===== config.mk =====
export PLATFORM = ihp-sg13g2
export DESIGN_NAME = cc_punct_enc
export DESIGN_NICKNAME = d
export VERILOG_FILES = /design/src/rtl/cc_pkg.sv /design/src/rtl/cc_punct_enc_core.sv /design/src/rtl/cc_punct_enc.sv
export SDC_FILE = /design/constraint.sdc
export NUM_CORES = 1
export LEC_CHECK = 0
export BUFFER_PORTS_ARGS = -buffer_cell sg13g2_buf_2
export CAP_MARGIN = 20
export CORE_MARGIN = 22
export CORE_UTILIZATION = 50
export DETAILED_ROUTE_END_ITERATION = 10
export HOLD_SLACK_MARGIN = 0.03
export PLACE_DENSITY = 0.71
export RECOVER_POWER = 25
export SYNTH_ARGS = -nofsm -noshare
export SYNTH_HDL_FRONTEND = slang
export SYNTH_HIERARCHICAL = 1
export SYNTH_SLANG_ARGS = --single-unit

===== constraint.sdc =====
create_clock -name clk -period 3.1 [get_ports clk]
set_input_delay 0.62 -clock clk [delete_from_list [all_inputs] [get_ports clk]]
set_output_delay 0.62 -clock clk [all_outputs]
set_load 0.005 [all_outputs]

===== src/rtl/cc_pkg.sv =====
`default_nettype none
// +----------------------------------------------------------------------+
// | cc_pkg : shared constants for the punctured convolutional encoder     |
// | Rev 1.0                                                               |
// +----------------------------------------------------------------------+
package cc_pkg;

  localparam int K = 7;
  localparam logic [K-1:0] G1 = 7'o171;
  localparam logic [K-1:0] G2 = 7'o133;

  typedef enum logic [1:0] {
    RATE_1_2 = 2'b00,
    RATE_2_3 = 2'b01,
    RATE_3_4 = 2'b10,
    RATE_5_6 = 2'b11
  } rate_e;

  localparam logic [1:0] ST_IDLE  = 2'd0;
  localparam logic [1:0] ST_RUN   = 2'd1;
  localparam logic [1:0] ST_TAIL  = 2'd2;
  localparam logic [1:0] ST_DRAIN = 2'd3;

  // Bit p of a mask is the keep flag for puncture phase p.
  function automatic logic [4:0] x_mask(input rate_e r);
    case (r)
      RATE_1_2: x_mask = 5'b00001;
      RATE_2_3: x_mask = 5'b00001;
      RATE_3_4: x_mask = 5'b00101;
      default:  x_mask = 5'b10101;
    endcase
  endfunction

  function automatic logic [4:0] y_mask(input rate_e r);
    case (r)
      RATE_1_2: y_mask = 5'b00001;
      RATE_2_3: y_mask = 5'b00011;
      RATE_3_4: y_mask = 5'b00011;
      default:  y_mask = 5'b01011;
    endcase
  endfunction

  function automatic logic [2:0] period(input rate_e r);
    case (r)
      RATE_1_2: period = 3'd1;
      RATE_2_3: period = 3'd2;
      RATE_3_4: period = 3'd3;
      default:  period = 3'd5;
    endcase
  endfunction

endpackage
`default_nettype wire


===== src/rtl/cc_punct_enc_core.sv =====
`default_nettype none
// +----------------------------------------------------------------------+
// | cc_core : K=7 shift register and X/Y parity generation                |
// | Rev 1.0                                                               |
// +----------------------------------------------------------------------+
module cc_core import cc_pkg::*; (
  input  logic clk,
  input  logic reset,
  input  logic clear,
  input  logic step,
  input  logic b,
  output logic x,
  output logic y
);

  logic [K-2:0] sr;
  logic [K-2:0] sr_eff;
  logic [K-1:0] win;

  // A clear in the same cycle as a step encodes against an all-zero history.
  assign sr_eff = clear ? '0 : sr;

  always_comb begin
    win[K-1] = b;
    for (int i = 0; i < K-1; i++) begin
      win[K-2-i] = sr_eff[i];
    end
  end

  assign x = ^(win & G1);
  assign y = ^(win & G2);

  always_ff @(posedge clk or posedge reset) begin
    if (reset) begin
      sr <= '0;
    end else if (step) begin
      sr <= {sr_eff[K-3:0], b};
    end else if (clear) begin
      sr <= '0;
    end
  end

endmodule
`default_nettype wire


===== src/rtl/cc_punct_enc.sv =====
`default_nettype none
// +----------------------------------------------------------------------+
// | cc_punct_enc : convolutional encoder with puncturing and word packing |
// | Rev 1.0                                                               |
// +----------------------------------------------------------------------+
module cc_punct_enc import cc_pkg::*; #(
  parameter int OUT_W     = 8,
  parameter int TAIL_LEN  = 6,
  parameter int ZERO_TAIL = 1
) (
  input  logic                       clk,
  input  logic                       reset,
  input  logic                       in_bit,
  input  logic                       in_valid,
  input  logic                       in_last,
  output logic                       in_ready,
  input  logic [1:0]                 cc_rate,
  output logic [OUT_W-1:0]           out_data,
  output logic                       out_valid,
  input  logic                       out_ready,
  output logic                       out_last,
  output logic [$clog2(OUT_W+1)-1:0] out_nbits
);

  localparam int ACC_W = OUT_W + 1;
  localparam int CW    = $clog2(OUT_W + 2);
  localparam int NBW   = $clog2(OUT_W + 1);
  localparam int TW    = (TAIL_LEN > 1) ? $clog2(TAIL_LEN) : 1;

  logic [1:0]       state, state_nx;
  rate_e            rate_q, rate_cur;
  logic [2:0]       phase, phase_cur, phase_nx;
  logic [TW-1:0]    tail_cnt;
  logic [ACC_W-1:0] acc, acc_sh;
  logic [CW-1:0]    acc_cnt, cnt_sh;
  logic [4:0]       xm, ym;
  logic [1:0]       nb, nb_cnt;
  logic [NBW-1:0]   move_nbits;
  logic idle_acc, run_acc, tail_step, step, end_burst, tail_done;
  logic enc_bit, x, y, keep_x, keep_y, room, out_free, move, move_last, clear;

  assign room      = acc_cnt <= CW'(OUT_W - 1);
  assign idle_acc  = (state == ST_IDLE) && in_valid;
  assign run_acc   = (state == ST_RUN) && in_valid && room;
  assign tail_step = (state == ST_TAIL) && room;
  assign step      = idle_acc | run_acc | tail_step;
  assign end_burst = (idle_acc | run_acc) && in_last;
  assign tail_done = tail_step && (tail_cnt == TW'(TAIL_LEN - 1));
  assign enc_bit   = (state == ST_TAIL) ? 1'b0 : in_bit;
  assign clear     = (state == ST_IDLE);

  // The first bit of a burst uses the live rate and phase 0.
  assign rate_cur  = (state == ST_IDLE) ? rate_e'(cc_rate) : rate_q;
  assign phase_cur = (state == ST_IDLE) ? 3'd0 : phase;
  assign phase_nx  = (phase_cur == period(rate_cur) - 3'd1) ? 3'd0 : phase_cur + 3'd1;
  assign xm        = x_mask(rate_cur);
  assign ym        = y_mask(rate_cur);
  assign keep_x    = step && xm[phase_cur];
  assign keep_y    = step && ym[phase_cur];

  cc_core u_core (
    .clk   (clk),
    .reset (reset),
    .clear (clear),
    .step  (step),
    .b     (enc_bit),
    .x     (x),
    .y     (y)
  );

  always_comb begin
    nb     = 2'b00;
    nb_cnt = 2'd0;
    if (keep_x && keep_y) begin
      nb     = {y, x};
      nb_cnt = 2'd2;
    end else if (keep_x) begin
      nb     = {1'b0, x};
      nb_cnt = 2'd1;
    end else if (keep_y) begin
      nb     = {1'b0, y};
      nb_cnt = 2'd1;
    end
  end

  // Bits above acc_cnt are always zero, so a residual word comes out zero-padded.
  assign out_free   = !out_valid || out_ready;
  assign move       = out_free && ((acc_cnt >= CW'(OUT_W)) ||
                                   ((state == ST_DRAIN) && (acc_cnt != '0)));
  assign move_nbits = (acc_cnt >= CW'(OUT_W)) ? NBW'(OUT_W) : NBW'(acc_cnt);
  assign move_last  = (state == ST_DRAIN) && (acc_cnt <= CW'(OUT_W));
  assign acc_sh     = move ? (acc >> OUT_W) : acc;
  assign cnt_sh     = move ? (acc_cnt - CW'(move_nbits)) : acc_cnt;

  always_ff @(posedge clk or posedge reset) begin
    if (reset) begin
      acc      <= '0;
      acc_cnt  <= '0;
      phase    <= 3'd0;
      rate_q   <= RATE_1_2;
      tail_cnt <= '0;
    end else begin
      acc     <= acc_sh | (ACC_W'(nb) << cnt_sh);
      acc_cnt <= cnt_sh + CW'(nb_cnt);
      if (step)          phase    <= phase_nx;
      if (idle_acc)      rate_q   <= rate_cur;
      if (end_burst)     tail_cnt <= '0;
      else if (tail_step) tail_cnt <= tail_cnt + TW'(1);
    end
  end

  always_ff @(posedge clk or posedge reset) begin
    if (reset) begin
      out_data  <= '0;
      out_nbits <= '0;
      out_last  <= 1'b0;
      out_valid <= 1'b0;
    end else if (move) begin
      out_data  <= acc[OUT_W-1:0];
      out_nbits <= move_nbits;
      out_last  <= move_last;
      out_valid <= 1'b1;
    end else if (out_ready) begin
      out_valid <= 1'b0;
      out_last  <= 1'b0;
    end
  end

  always_ff @(posedge clk or posedge reset) begin
    if (reset) state <= ST_IDLE;
    else       state <= state_nx;
  end

  always_comb begin
    state_nx = state;
    case (state)
      ST_IDLE:  if (idle_acc) state_nx = in_last ? ((ZERO_TAIL != 0) ? ST_TAIL : ST_DRAIN) : ST_RUN;
      ST_RUN:   if (end_burst) state_nx = (ZERO_TAIL != 0) ? ST_TAIL : ST_DRAIN;
      ST_TAIL:  if (tail_done) state_nx = ST_DRAIN;
      default:  if (out_valid && out_ready && out_last) state_nx = ST_IDLE;
    endcase
  end

  always_comb begin
    in_ready = 1'b0;
    if (!reset) begin
      case (state)
        ST_IDLE: in_ready = 1'b1;
        ST_RUN:  in_ready = room;
        default: in_ready = 1'b0;
      endcase
    end
  end

endmodule
`default_nettype wire


-- Word-level counts from Yosys, hierarchy flattened
Cells that the tools add are included.
- register bits: 43
- latch bits: 0
- memory bits (writable): 0
- ROM bits: 0
- input bits: 8
- output and inout port bits: 15
- word-level logic and storage cells: 97
- memories: 0
- add/sub/neg operators: 5
- $mul: 0
- div/mod/pow operators: 0
- $lt $le $gt $ge: 4
- equal/unequal tests: 10
- shifts and indexed selects: 1
- muxes and demuxes: 35
- bitwise operators: 3
- reductions and logical operators: 28
- operator list (operator ; count):
    2-to-1 mux 2 bit ; 8
    logical AND 1 bit ; 14
    parity 7 bit ; 2
    2-to-1 mux 3 bit ; 4
    2-to-1 mux 6 bit ; 2
    2-to-1 mux 1 bit ; 11
    case mux 5 bit (2 select lines) ; 1
    2-to-1 mux 9 bit ; 1
    bitwise OR 9 bit ; 1
    case mux 3 bit (3 select lines) ; 1
    << shifter 2 x 4 -> 9 bit ; 1
    2-to-1 mux 4 bit ; 2
    case mux 4 bit (2 select lines) ; 1
    nonzero test 4 bit ; 2
    adder 3 x 1 -> 3 bit, second input constant ; 2
    binary-select mux 1 bit (select 3 bit) ; 2
    equality test 2 bit, second input constant ; 3
    inequality test 2 bit, second input constant ; 3
    case mux 2 bit (3 select lines) ; 1
    adder 4 x 2 -> 4 bit ; 1
    equality test 2 x 1 -> 1 bit, second input constant ; 2
    greater-or-equal comparator 4 bit, second input constant ; 1
    less-or-equal comparator 4 x 3 -> 1 bit, second input constant ; 1
    less-or-equal comparator 4 bit, second input constant ; 1
    other kinds (13) ; 18

-- Depth between registers and ports, before layout
Gate-level depths: netlist (run 1).
- depth in word-level cells: 13
- mapped depth: 11
- gate-level depth less buffers: 9

-- Cells and area by module
The synthesis (run 1) kept the hierarchy.
- by module, submodules not included (module ; instances ; cells an instance ; area each (um^2) ; seq. area each (um^2)):
    cc_punct_enc ; 1 ; 227 ; 3759.3 ; 1812.6
    cc_core ; 1 ; 35 ; 573.3 ; 293.9

-- Worst setup path before layout (run 1)
Ideal clock, no wire load.
- kind: input port to flip-flop
- start: in in_valid
- end: reg acc[3]
- library setup time: 128 ps
- arrival: 1519 ps
- data required time: 2972 ps
- setup slack: 1453 ps
- cell stages on the path: 6
- path buffers: 0
- cell sequence: nand2b_1 > or3_1 > a221oi_1 > a221oi_1 > mux2_2 > o21ai_1
- word-level cells in the longest chain between the ends: 10
- elaborated cells on any way between the ends: 13
- those cells by class: 1 x shift; 3 x mux; 3 x bitwise; 6 x reduce/logical
- ends and longest elaborated chain (item ; line ; RTL):
    start, declared ; cc_punct_enc.sv:14 ; input logic in_valid,
    logical AND 1 bit (2 in series) ; cc_punct_enc.sv:44 ; assign run_acc = (state == ST_RUN) && in_valid && room;
    bitwise OR 1 bit * (2 in series) ; cc_punct_enc.sv:46 ; assign step = idle_acc | run_acc | tail_step;
    logical AND 1 bit ; cc_punct_enc.sv:59 ; assign keep_y = step && ym[phase_cur];
    2-to-1 mux 1 bit ; cc_punct_enc.sv:80 ; end else if (keep_y) begin
    2-to-1 mux 1 bit ; cc_punct_enc.sv:77 ; end else if (keep_x) begin
    2-to-1 mux 2 bit * ; cc_punct_enc.sv:74 ; if (keep_x && keep_y) begin
    << shifter 2 x 4 -> 9 bit * ; cc_punct_enc.sv:103 ; acc <= acc_sh | (ACC_W'(nb) << cnt_sh);
    bitwise OR 9 bit * ; cc_punct_enc.sv:103 ;
    end signal, assigned ; cc_punct_enc.sv:103 ;
    end, declared ; cc_punct_enc.sv:34 ; logic [ACC_W-1:0] acc, acc_sh;
Mark *: on every way between the ends. The rest lies on a longest branch, timed or not.
A chain may end at the register's enable or synchronous reset.

-- Final worst setup path (run 1)
- start: reg state[1]
- end: reg acc[7]
- word-level cells in the longest chain between the ends: 13
- elaborated cells on any way between the ends: 40
- those cells by class: 5 x eq/ne; 1 x shift; 15 x mux; 3 x bitwise; 16 x reduce/logical
- ends and longest elaborated chain (item ; line ; RTL):
    start, declared ; cc_punct_enc.sv:30 ; logic [1:0] state, state_nx;
    start signal, assigned ; cc_punct_enc.sv:131 ; else state <= state_nx;
    zero test 2 bit * ; cc_punct_enc.sv:50 ; assign clear = (state == ST_IDLE);
    named net clear ; cc_punct_enc.sv:40 ; logic enc_bit, x, y, keep_x, keep_y, room, out_free, move, move_last, clear;
    2-to-1 mux 2 bit ; cc_punct_enc.sv:53 ; assign rate_cur = (state == ST_IDLE) ? rate_e'(cc_rate) : rate_q;
    equality test 2 bit / equality test 2 x 1 -> 1 bit (equally long branches) ; cc_pkg.sv:26, cc_pkg.sv:35 ;
    OR reduction 2 bit (no line) ; -- ;
    case mux 4 bit (2 select lines) ; cc_pkg.sv:35 ; case (r)
    binary-select mux 1 bit (select 3 bit) ; cc_punct_enc.sv:59 ;
    2-to-1 mux 1 bit (implied by the code) ; cc_punct_enc.sv:59 ;
    logical AND 1 bit ; cc_punct_enc.sv:59 ;
    2-to-1 mux 1 bit ; cc_punct_enc.sv:80 ;
    2-to-1 mux 1 bit ; cc_punct_enc.sv:77 ;
    2-to-1 mux 2 bit * ; cc_punct_enc.sv:74 ;
    << shifter 2 x 4 -> 9 bit * ; cc_punct_enc.sv:103 ;
    bitwise OR 9 bit * ; cc_punct_enc.sv:103 ;
The timed path passes the listed nets; every way through them passes the cells marked *. The select of a mux whose other input is x is not followed.

==> results of run 1 <==
-- sequential cells by signal, indices dropped and copies added (netlist names), 2 cells and up --
| signal | cells |
|---|---|
| phase | 3 |
| u_core/sr | 6 |
| out_nbits | 4 |
| acc | 9 |
| state | 2 |
| tail_cnt | 3 |
| rate_q | 2 |
| out_data | 8 |
| acc_cnt | 4 |
-- cells in the final DEF (no fill, tap or decap), types with 2 or more instances in the layout --
master / count
a21oi_1: 12
inv_1: 16
a21o_1: 9
buf_2: 21
a221oi_1: 4
a22oi_1: 5
nand3_1: 11
or3_1: 3
o21ai_1: 23
nor2_1: 12
nand4_1: 4
xor2_1: 7
and2_1: 14
xnor2_1: 6
and3_1: 2
dfrbpq_1: 43
nand2b_1: 19
or2_1: 2
nand3b_1: 5
buf_1: 20
buf_4: 9
nor2b_1: 7
mux2_1: 14
nor3_1: 7
nand2_1: 27
-- cell families after synthesis --
logic type | Yosys count
AND/OR/NAND/NOR | 114
buffers and inverters | 24
multiplexers | 15
flip-flops | 43
AO/OA/AOI/OAI | 53
XOR/XNOR | 13
-- routing by layer --
layer	global-route usage (%)	vias up
Metal2	12.7	804
Metal3	7.83	28
Metal4	0	0
Metal5	0	-
Metal1	-	1009
-- critical path: stages (launching register included) --
cell and delay, ns:
dfrbpq_1 0.23, or2_1 0.24, inv_8 0.04, buf_1 0.15, nand3_1 0.13, a221oi_1 0.28
a221oi_1 0.22, mux2_2 0.20, o21ai_1 0.10
-- worst max-delay path by stage --
stage / slack (ns) / endpoint
3_3_place_gp: 1.28 / acc[3]
4_1_cts: 1.35 / acc[7]
2_1_floorplan: 1.45 / acc[3]
5_1_grt: 1.21 / acc[7]
6_report: 1.37 / acc[7]
3_5_place_dp: 1.23 / acc[2]
-- power by group through the flow --
stage | combinational [mW] | sequential, mW | clock [mW]
after CTS | 1.01 | 1.19 | 0.252
after global placement | 0.991 | 1.20 | 0
final | 0.997 | 1.19 | 0.241
after floorplan | 0.823 | 1.17 | 0
after global routing | 1.11 | 1.21 | 0.274
after detailed placement | 1.00 | 1.20 | 0
-- through the flow --
step | util [%] | setup slack, ns | cells | area (µm²) | hold slack [ns]
final | 55.9 | 1.37 | 305 | 4700 | 0.286
after global routing | 55.9 | 1.21 | 305 | 4700 | 0.310
after CTS | 55.9 | 1.35 | 305 | 4700 | 0.292
after detailed placement | 54.1 | 1.23 | 291 | 4540 | 0.279
after global placement | 54.1 | 1.28 | 291 | 4540 | 0.272
after floorplan | - | 1.45 | 262 | 4330 | 0.262
-- area by class of cell --
| cell class | count | share of cell area (%) |
|---|---|---|
| Timing Repair Buffer | 41 | 7.14 |
| Sequential cell | 43 | 44.8 |
| Clock buffer | 9 | 2.78 |
| Clock inverter | 5 | 0.579 |
| Multi-Input combinational cell | 195 | 43.0 |
| Inverter | 12 | 1.66 |
==> results.json, run 1 <==
{
  "p_sw_share_pct": 31.1,
  "syn_area_per_cell_um2": 16.5,
  "tap_cells": 0,
  "dp_hpwl_um": 5040,
  "syn_to_final_growth_pct": 8.46,
  "numCtsBuffers": 9,
  "p_total_mw": 2.43,
  "worstPathArrival_ns": 1.83,
  "r2r_end": "acc[7]",
  "rsz0062_at_grt": "no",
  "pwr-share-seq_pct": 49.0,
  "post_drt_wl_per_cell_um": 21.8,
  "ys_types": 28,
  "timing.fmax_ghz": 0.578,
  "synth_xor_area_share_pct": 4.36,
  "intPower_mw": 1.67,
  "start_util_pct": 51.6,
  "reg2reg_depth": 8,
  "synthSimpleGateAreaFrac_pct": 23.4,
  "powerDensity_nw_per_um2": 517,
  "hold_path_end": "acc[1]",
  "grt_max_degree": 9,
  "ys_warn_count": 4,
  "maxCapViolations": 0,
  "synth_comb_area_leader": "simple AND/OR/NAND/NOR gates",
  "hold_class": "flip-flop to flip-flop",
  "synth-seq-cells": 43,
  "insertion_delay_ns": 0.24,
  "synth_area_um2": 4330,
  "hold_viol": 0,
  "wl_metal2_um": 3610,
  "muxShareOfSynthArea_pct": 6.32,
  "max-vdd-ir-drop_uv": 2520,
  "power.switching_mw": 0.756,
  "wl_metal4_um": 95,
  "setup_viol": 0,
  "die_y_um": 137,
  "synth.top_cell.area_share_pct": 48.6,
  "ctsHtreeMaxLevel": 3,
  "tns_ns": 0,
  "die_area_um2": 18800,
  "slew_headroom_pct": 88.5,
  "vias": 1841,
  "fillers": 466,
  "critPathKind": "flip-flop to flip-flop",
  "grt_pass1_wl_um": 10800,
  "worst_slew_pin_slew_ns": 0.289,
  "ys_top_cells_by_area": "dfrbpq_1 (49%), mux2_1 (5.9%), o21ai_1 (4.8%)",
  "drive_above_1_share_pct": 10.8,
  "antenna_found_initial": 0,
  "synth_top_cell_by_area": "dfrbpq_1",
  "synth_flop_cell": "dfrbpq_1",
  "wl_metal3_um": 2960,
  "cts_tree": "done",
  "cts_resized": 0,
  "first_global_vias": 1915,
  "vias_per_cell": 6.04,
  "grt_usage_pct": 4.99,
  "drc": 0,
  "rows": 24,
  "seq_area_um2": 2110,
  "whs_path_depth": 2,
  "drv_fanout": 0,
  "num-nets-final": 310,
  "cp-startpoint": "state[1]",
  "pwr-share-clk_pct": 9.9,
  "min_period_over_period_pct": 55.9,
  "cts_hold_buf": 0,
  "antenna_left": 0,
  "hold_start": "acc[1]",
  "clockBufferDepth": 2,
  "clock-sinks": 43,
  "clk_pin_slew_ns": 0.05,
  "postCtsSetupRepairBufs": 0,
  "seq_area_frac_synth_pct": 48.6,
  "drt_iter0_drc": 52,
  "routed_wl_um": 6660,
  "diodes": 0,
  "slew_viol_final": 0,
  "cp_max_fo": 8,
  "routed.top_layer": "Metal4",
  "overflow": 0,
  "syn_nets": 270,
  "p_leak_nw": 253,
  "worstPathRequired_ns": 3.20,
  "synth_cells": 262,
  "core_area_um2": 8400,
  "comb_power_share_pct": 41.0,
  "critPathCaptureType": "flip-flop",
  "dr.pass1.iters": 4,
  "skew_ns": 0.00703,
  "die_w_um": 137,
  "status": "completed",
  "synth_commonest_cells": "dfrbpq_1 (43), nand2_1 (27), o21ai_1 (23)",
  "io_pins": 23,
  "io_buffers": 22,
  "min_period_ns": 1.73,
  "multiInputGateArea_um2": 2020,
  "timing.rr.start": "state[1]",
  "synth_most_common_cell": "dfrbpq_1",
  "rrSetupSlack_ns": 1.37,
  "crit_path_start_kind": "flip-flop",
  "synth-compound-area-share_pct": 12.6,
  "routabilityCongestion": 0.491,
  "cts_root_buffer": "buf_4"
}
(Power assumes the default switching activity.)
==> inputs of run 2 (changes only) <==
ABC_AREA = 1   (was default)
clock period = 1.79 ns   (was 3.1 ns; I/O delays follow)
==> results.json, run 2 <==
{
  "status": "completed",
  "first_global_vias": 1930,
  "r2r_end": "acc[2]",
  "vias_per_cell": 5.56,
  "insertion_delay_ns": 0.23,
  "hold_class": "flip-flop to flip-flop",
  "clockBufferDepth": 2,
  "top_regs": "acc x9, out_data x8, u_core/sr x6",
  "tap_cells": 0,
  "p_sw_share_pct": 34.0,
  "routed_wl_um": 6350,
  "start_util_pct": 51.1,
  "synth_top_cell_by_area": "dfrbpq_1",
  "io_pins": 23,
  "dp_hpwl_um": 4990,
  "max-vdd-ir-drop_uv": 7110,
  "hold_viol": 0,
  "wl_metal2_um": 3520,
  "clk_pin_slew_ns": 0.05,
  "drt_iter0_drc": 101,
  "slew_viol_final": 0,
  "clock-sinks": 43,
  "drc": 0,
  "reg2reg_depth": 12,
  "largest_reg_flops": 9,
  "antenna_found_initial": 0,
  "io_buffers": 22,
  "ctsHtreeMaxLevel": 3,
  "worstPathArrival_ns": 1.74,
  "maxCapViolations": 0,
  "num-nets-final": 339,
  "pwr-share-clk_pct": 9.8,
  "grt_max_degree": 9,
  "syn_area_per_cell_um2": 14.6,
  "wl_metal3_um": 2780,
  "min_period_ns": 1.62,
  "grt_pass1_wl_um": 10700,
  "rsz0062_at_grt": "no",
  "overflow": 0,
  "intPower_mw": 2.74,
  "post_drt_wl_per_cell_um": 19.0,
  "core_area_um2": 8320,
  "gr-usage-metal3_pct": 8.01,
  "placedInstanceArea_um2": 4490,
  "rows": 24,
  "cp_max_fo": 8,
  "rrSetupSlack_ns": 0.17,
  "synth-seq-cells": 43,
  "timing.fmax_ghz": 0.615,
  "dr.pass1.iters": 4,
  "power.switching_mw": 1.41,
  "routabilityCongestion": 0.461,
  "powerDensity_nw_per_um2": 893,
  "comb_power_share_pct": 40.7,
  "ys_top_cells_by_area": "dfrbpq_1 (50%), nand2_1 (12%), nand3_1 (6.2%)",
  "layout_common_cells": "nand2_1 (69), dfrbpq_1 (43), inv_1 (41)",
  "design_area_um2": 4640,
  "hold_start": "out_data[0]",
  "fillers": 475,
  "seq_area_frac_synth_pct": 49.6,
  "syn_to_final_growth_pct": 9.35,
  "diodes": 0,
  "crit_slowest_cell": "dfrbpq_1",
  "slowest_delay_ns": 0.24,
  "mostFrequentLayoutCell": "nand2_1",
  "ys_warn_count": 4,
  "skew_ns": 0.00541,
  "cts_tree": "done",
  "p_total_mw": 4.15,
  "p_leak_nw": 249,
  "timing.rr.start": "state[0]",
  "die_area_um2": 18500,
  "hold_path_end": "out_data[0]",
  "worstPathRequired_ns": 1.90,
  "critPathCaptureType": "flip-flop",
  "tns_ns": 0,
  "drv_fanout": 0,
  "synth_flop_cell": "dfrbpq_1",
  "crit_path_frequent_cell": "nand2_1",
  "postCtsSetupRepairBufs": 0,
  "die_y_um": 136,
  "crit_path_start_kind": "flip-flop",
  "gr-max-usage-layer": "Metal2",
  "synth_cells": 290,
  "vias": 1857,
  "synth.top_cell.area_share_pct": 49.6,
  "cts_resized": 0,
  "worst_slew_pin_slew_ns": 0.243,
  "whs_ns": 0.290,
  "drive_above_1_share_pct": 18.3,
  "grt_usage_pct": 5.25,
  "crit_chain": "nor2_2 -> buf_1 -> nor2_1 -> nor2_2 -> nand3_1 -> nand2_1 -> nand3_1 -> nor3_2 -> nand2_2 -> nand2_2 -> nand2_1 -> nand2_1",
  "grt_util_metal2_pct": 13.7,
  "synth_area_um2": 4250,
  "die_w_um": 136,
  "synth_most_common_cell": "nand2_1",
  "antenna_left": 0,
  "min_period_over_period_pct": 90.8,
  "largest_register": "acc",
  "cts_root_buffer": "buf_4",
  "whs_path_depth": 2,
  "wl_metal4_um": 51,
  "syn_nets": 298,
  "setup_viol": 0,
  "synth_commonest_cells": "nand2_1 (69), dfrbpq_1 (43), inv_1 (36)",
  "cts_hold_buf": 0,
  "pwr-share-seq_pct": 49.5,
  "ys_types": 26,
  "numCtsBuffers": 9,
  "use_metal4_pct": 0,
  "slew_headroom_pct": 90.3,
  "critPathKind": "flip-flop to flip-flop"
}
[run 2: cell count changes in the layout (fill, tap and decap cells not counted), moves of 8 or more]
cell,previous run,this run
nor2_2,0,8
and2_1,14,1
nand2_1,27,69
nand2_2,0,13
inv_1,16,41
nand2b_1,19,1
buf_1,20,12
nand3_1,11,29
a21o_1,9,1
[run 2: cell type report]
cell class,instances,area [µm²],area share (%)
repair buffers,33,278,5.98
inverters,41,243,5.23
clock buffers,9,131,2.81
clock inverters,5,27.2,0.586
flip-flops and latches,43,2110,45.4
multi-input cells,203,1860,40.0
[run 2: cells by family (layout without fill, tap and decap cells)]
| family | after synthesis | after routing | synth area share, % |
|---|---|---|---|
| flip-flops | 43 | 43 | 49.6 |
| XOR/XNOR | 4 | 4 | 1.37 |
| AO/OA/AOI/OAI | 38 | 38 | 8.50 |
| buffers and inverters | 44 | 88 | 6.62 |
| multiplexers | 7 | 7 | 2.99 |
| AND/OR/NAND/NOR | 154 | 154 | 30.9 |
[run 2: critical path, delay by kind of cell (launching register included)]
family | cells | cell delay (ns)
simple gates | 11 | 1.07
flops | 1 | 0.24
buf+inv | 1 | 0.20
[run 2: stage by stage]
stage / instances / worst slack [ns] / utilization (%)
after floorplan: 290 / 0.271 / -
final: 334 / 0.165 / 55.8
after CTS: 334 / 0.166 / 55.9
after global routing: 334 / 0.00566 / 55.8
after detailed placement: 320 / 0.196 / 54.0
after global placement: 320 / 0.221 / 54.0
[run 2: layer usage]
metal,share of wire [%],up-vias
Metal1,-,1057
Metal2,55,786
Metal3,44,14
Metal4,0.80,0
Metal5,0,-
[run 2: power groups by stage]
stage / Clock, mW / Sequential, mW / Combinational (mW)
final: 0.408 / 2.05 / 1.69
after global routing: 0.455 / 2.08 / 1.95
after CTS: 0.425 / 2.06 / 1.71
after detailed placement: 0 / 2.08 / 1.69
after global placement: 0 / 2.07 / 1.69
after floorplan: 0 / 2.04 / 1.32
[run 2: how the worst max path moves through the flow]
stage,start,endpoint,slack (ns),cells past startpoint
floorplan,reset,in_ready,0.27,2
global placement,state[0],acc[2],0.22,12
detailed placement,state[0],acc[4],0.20,12
CTS,state[0],acc[2],0.17,12
global route,state[0],acc[3],0.006,12
finish,state[0],acc[2],0.17,12
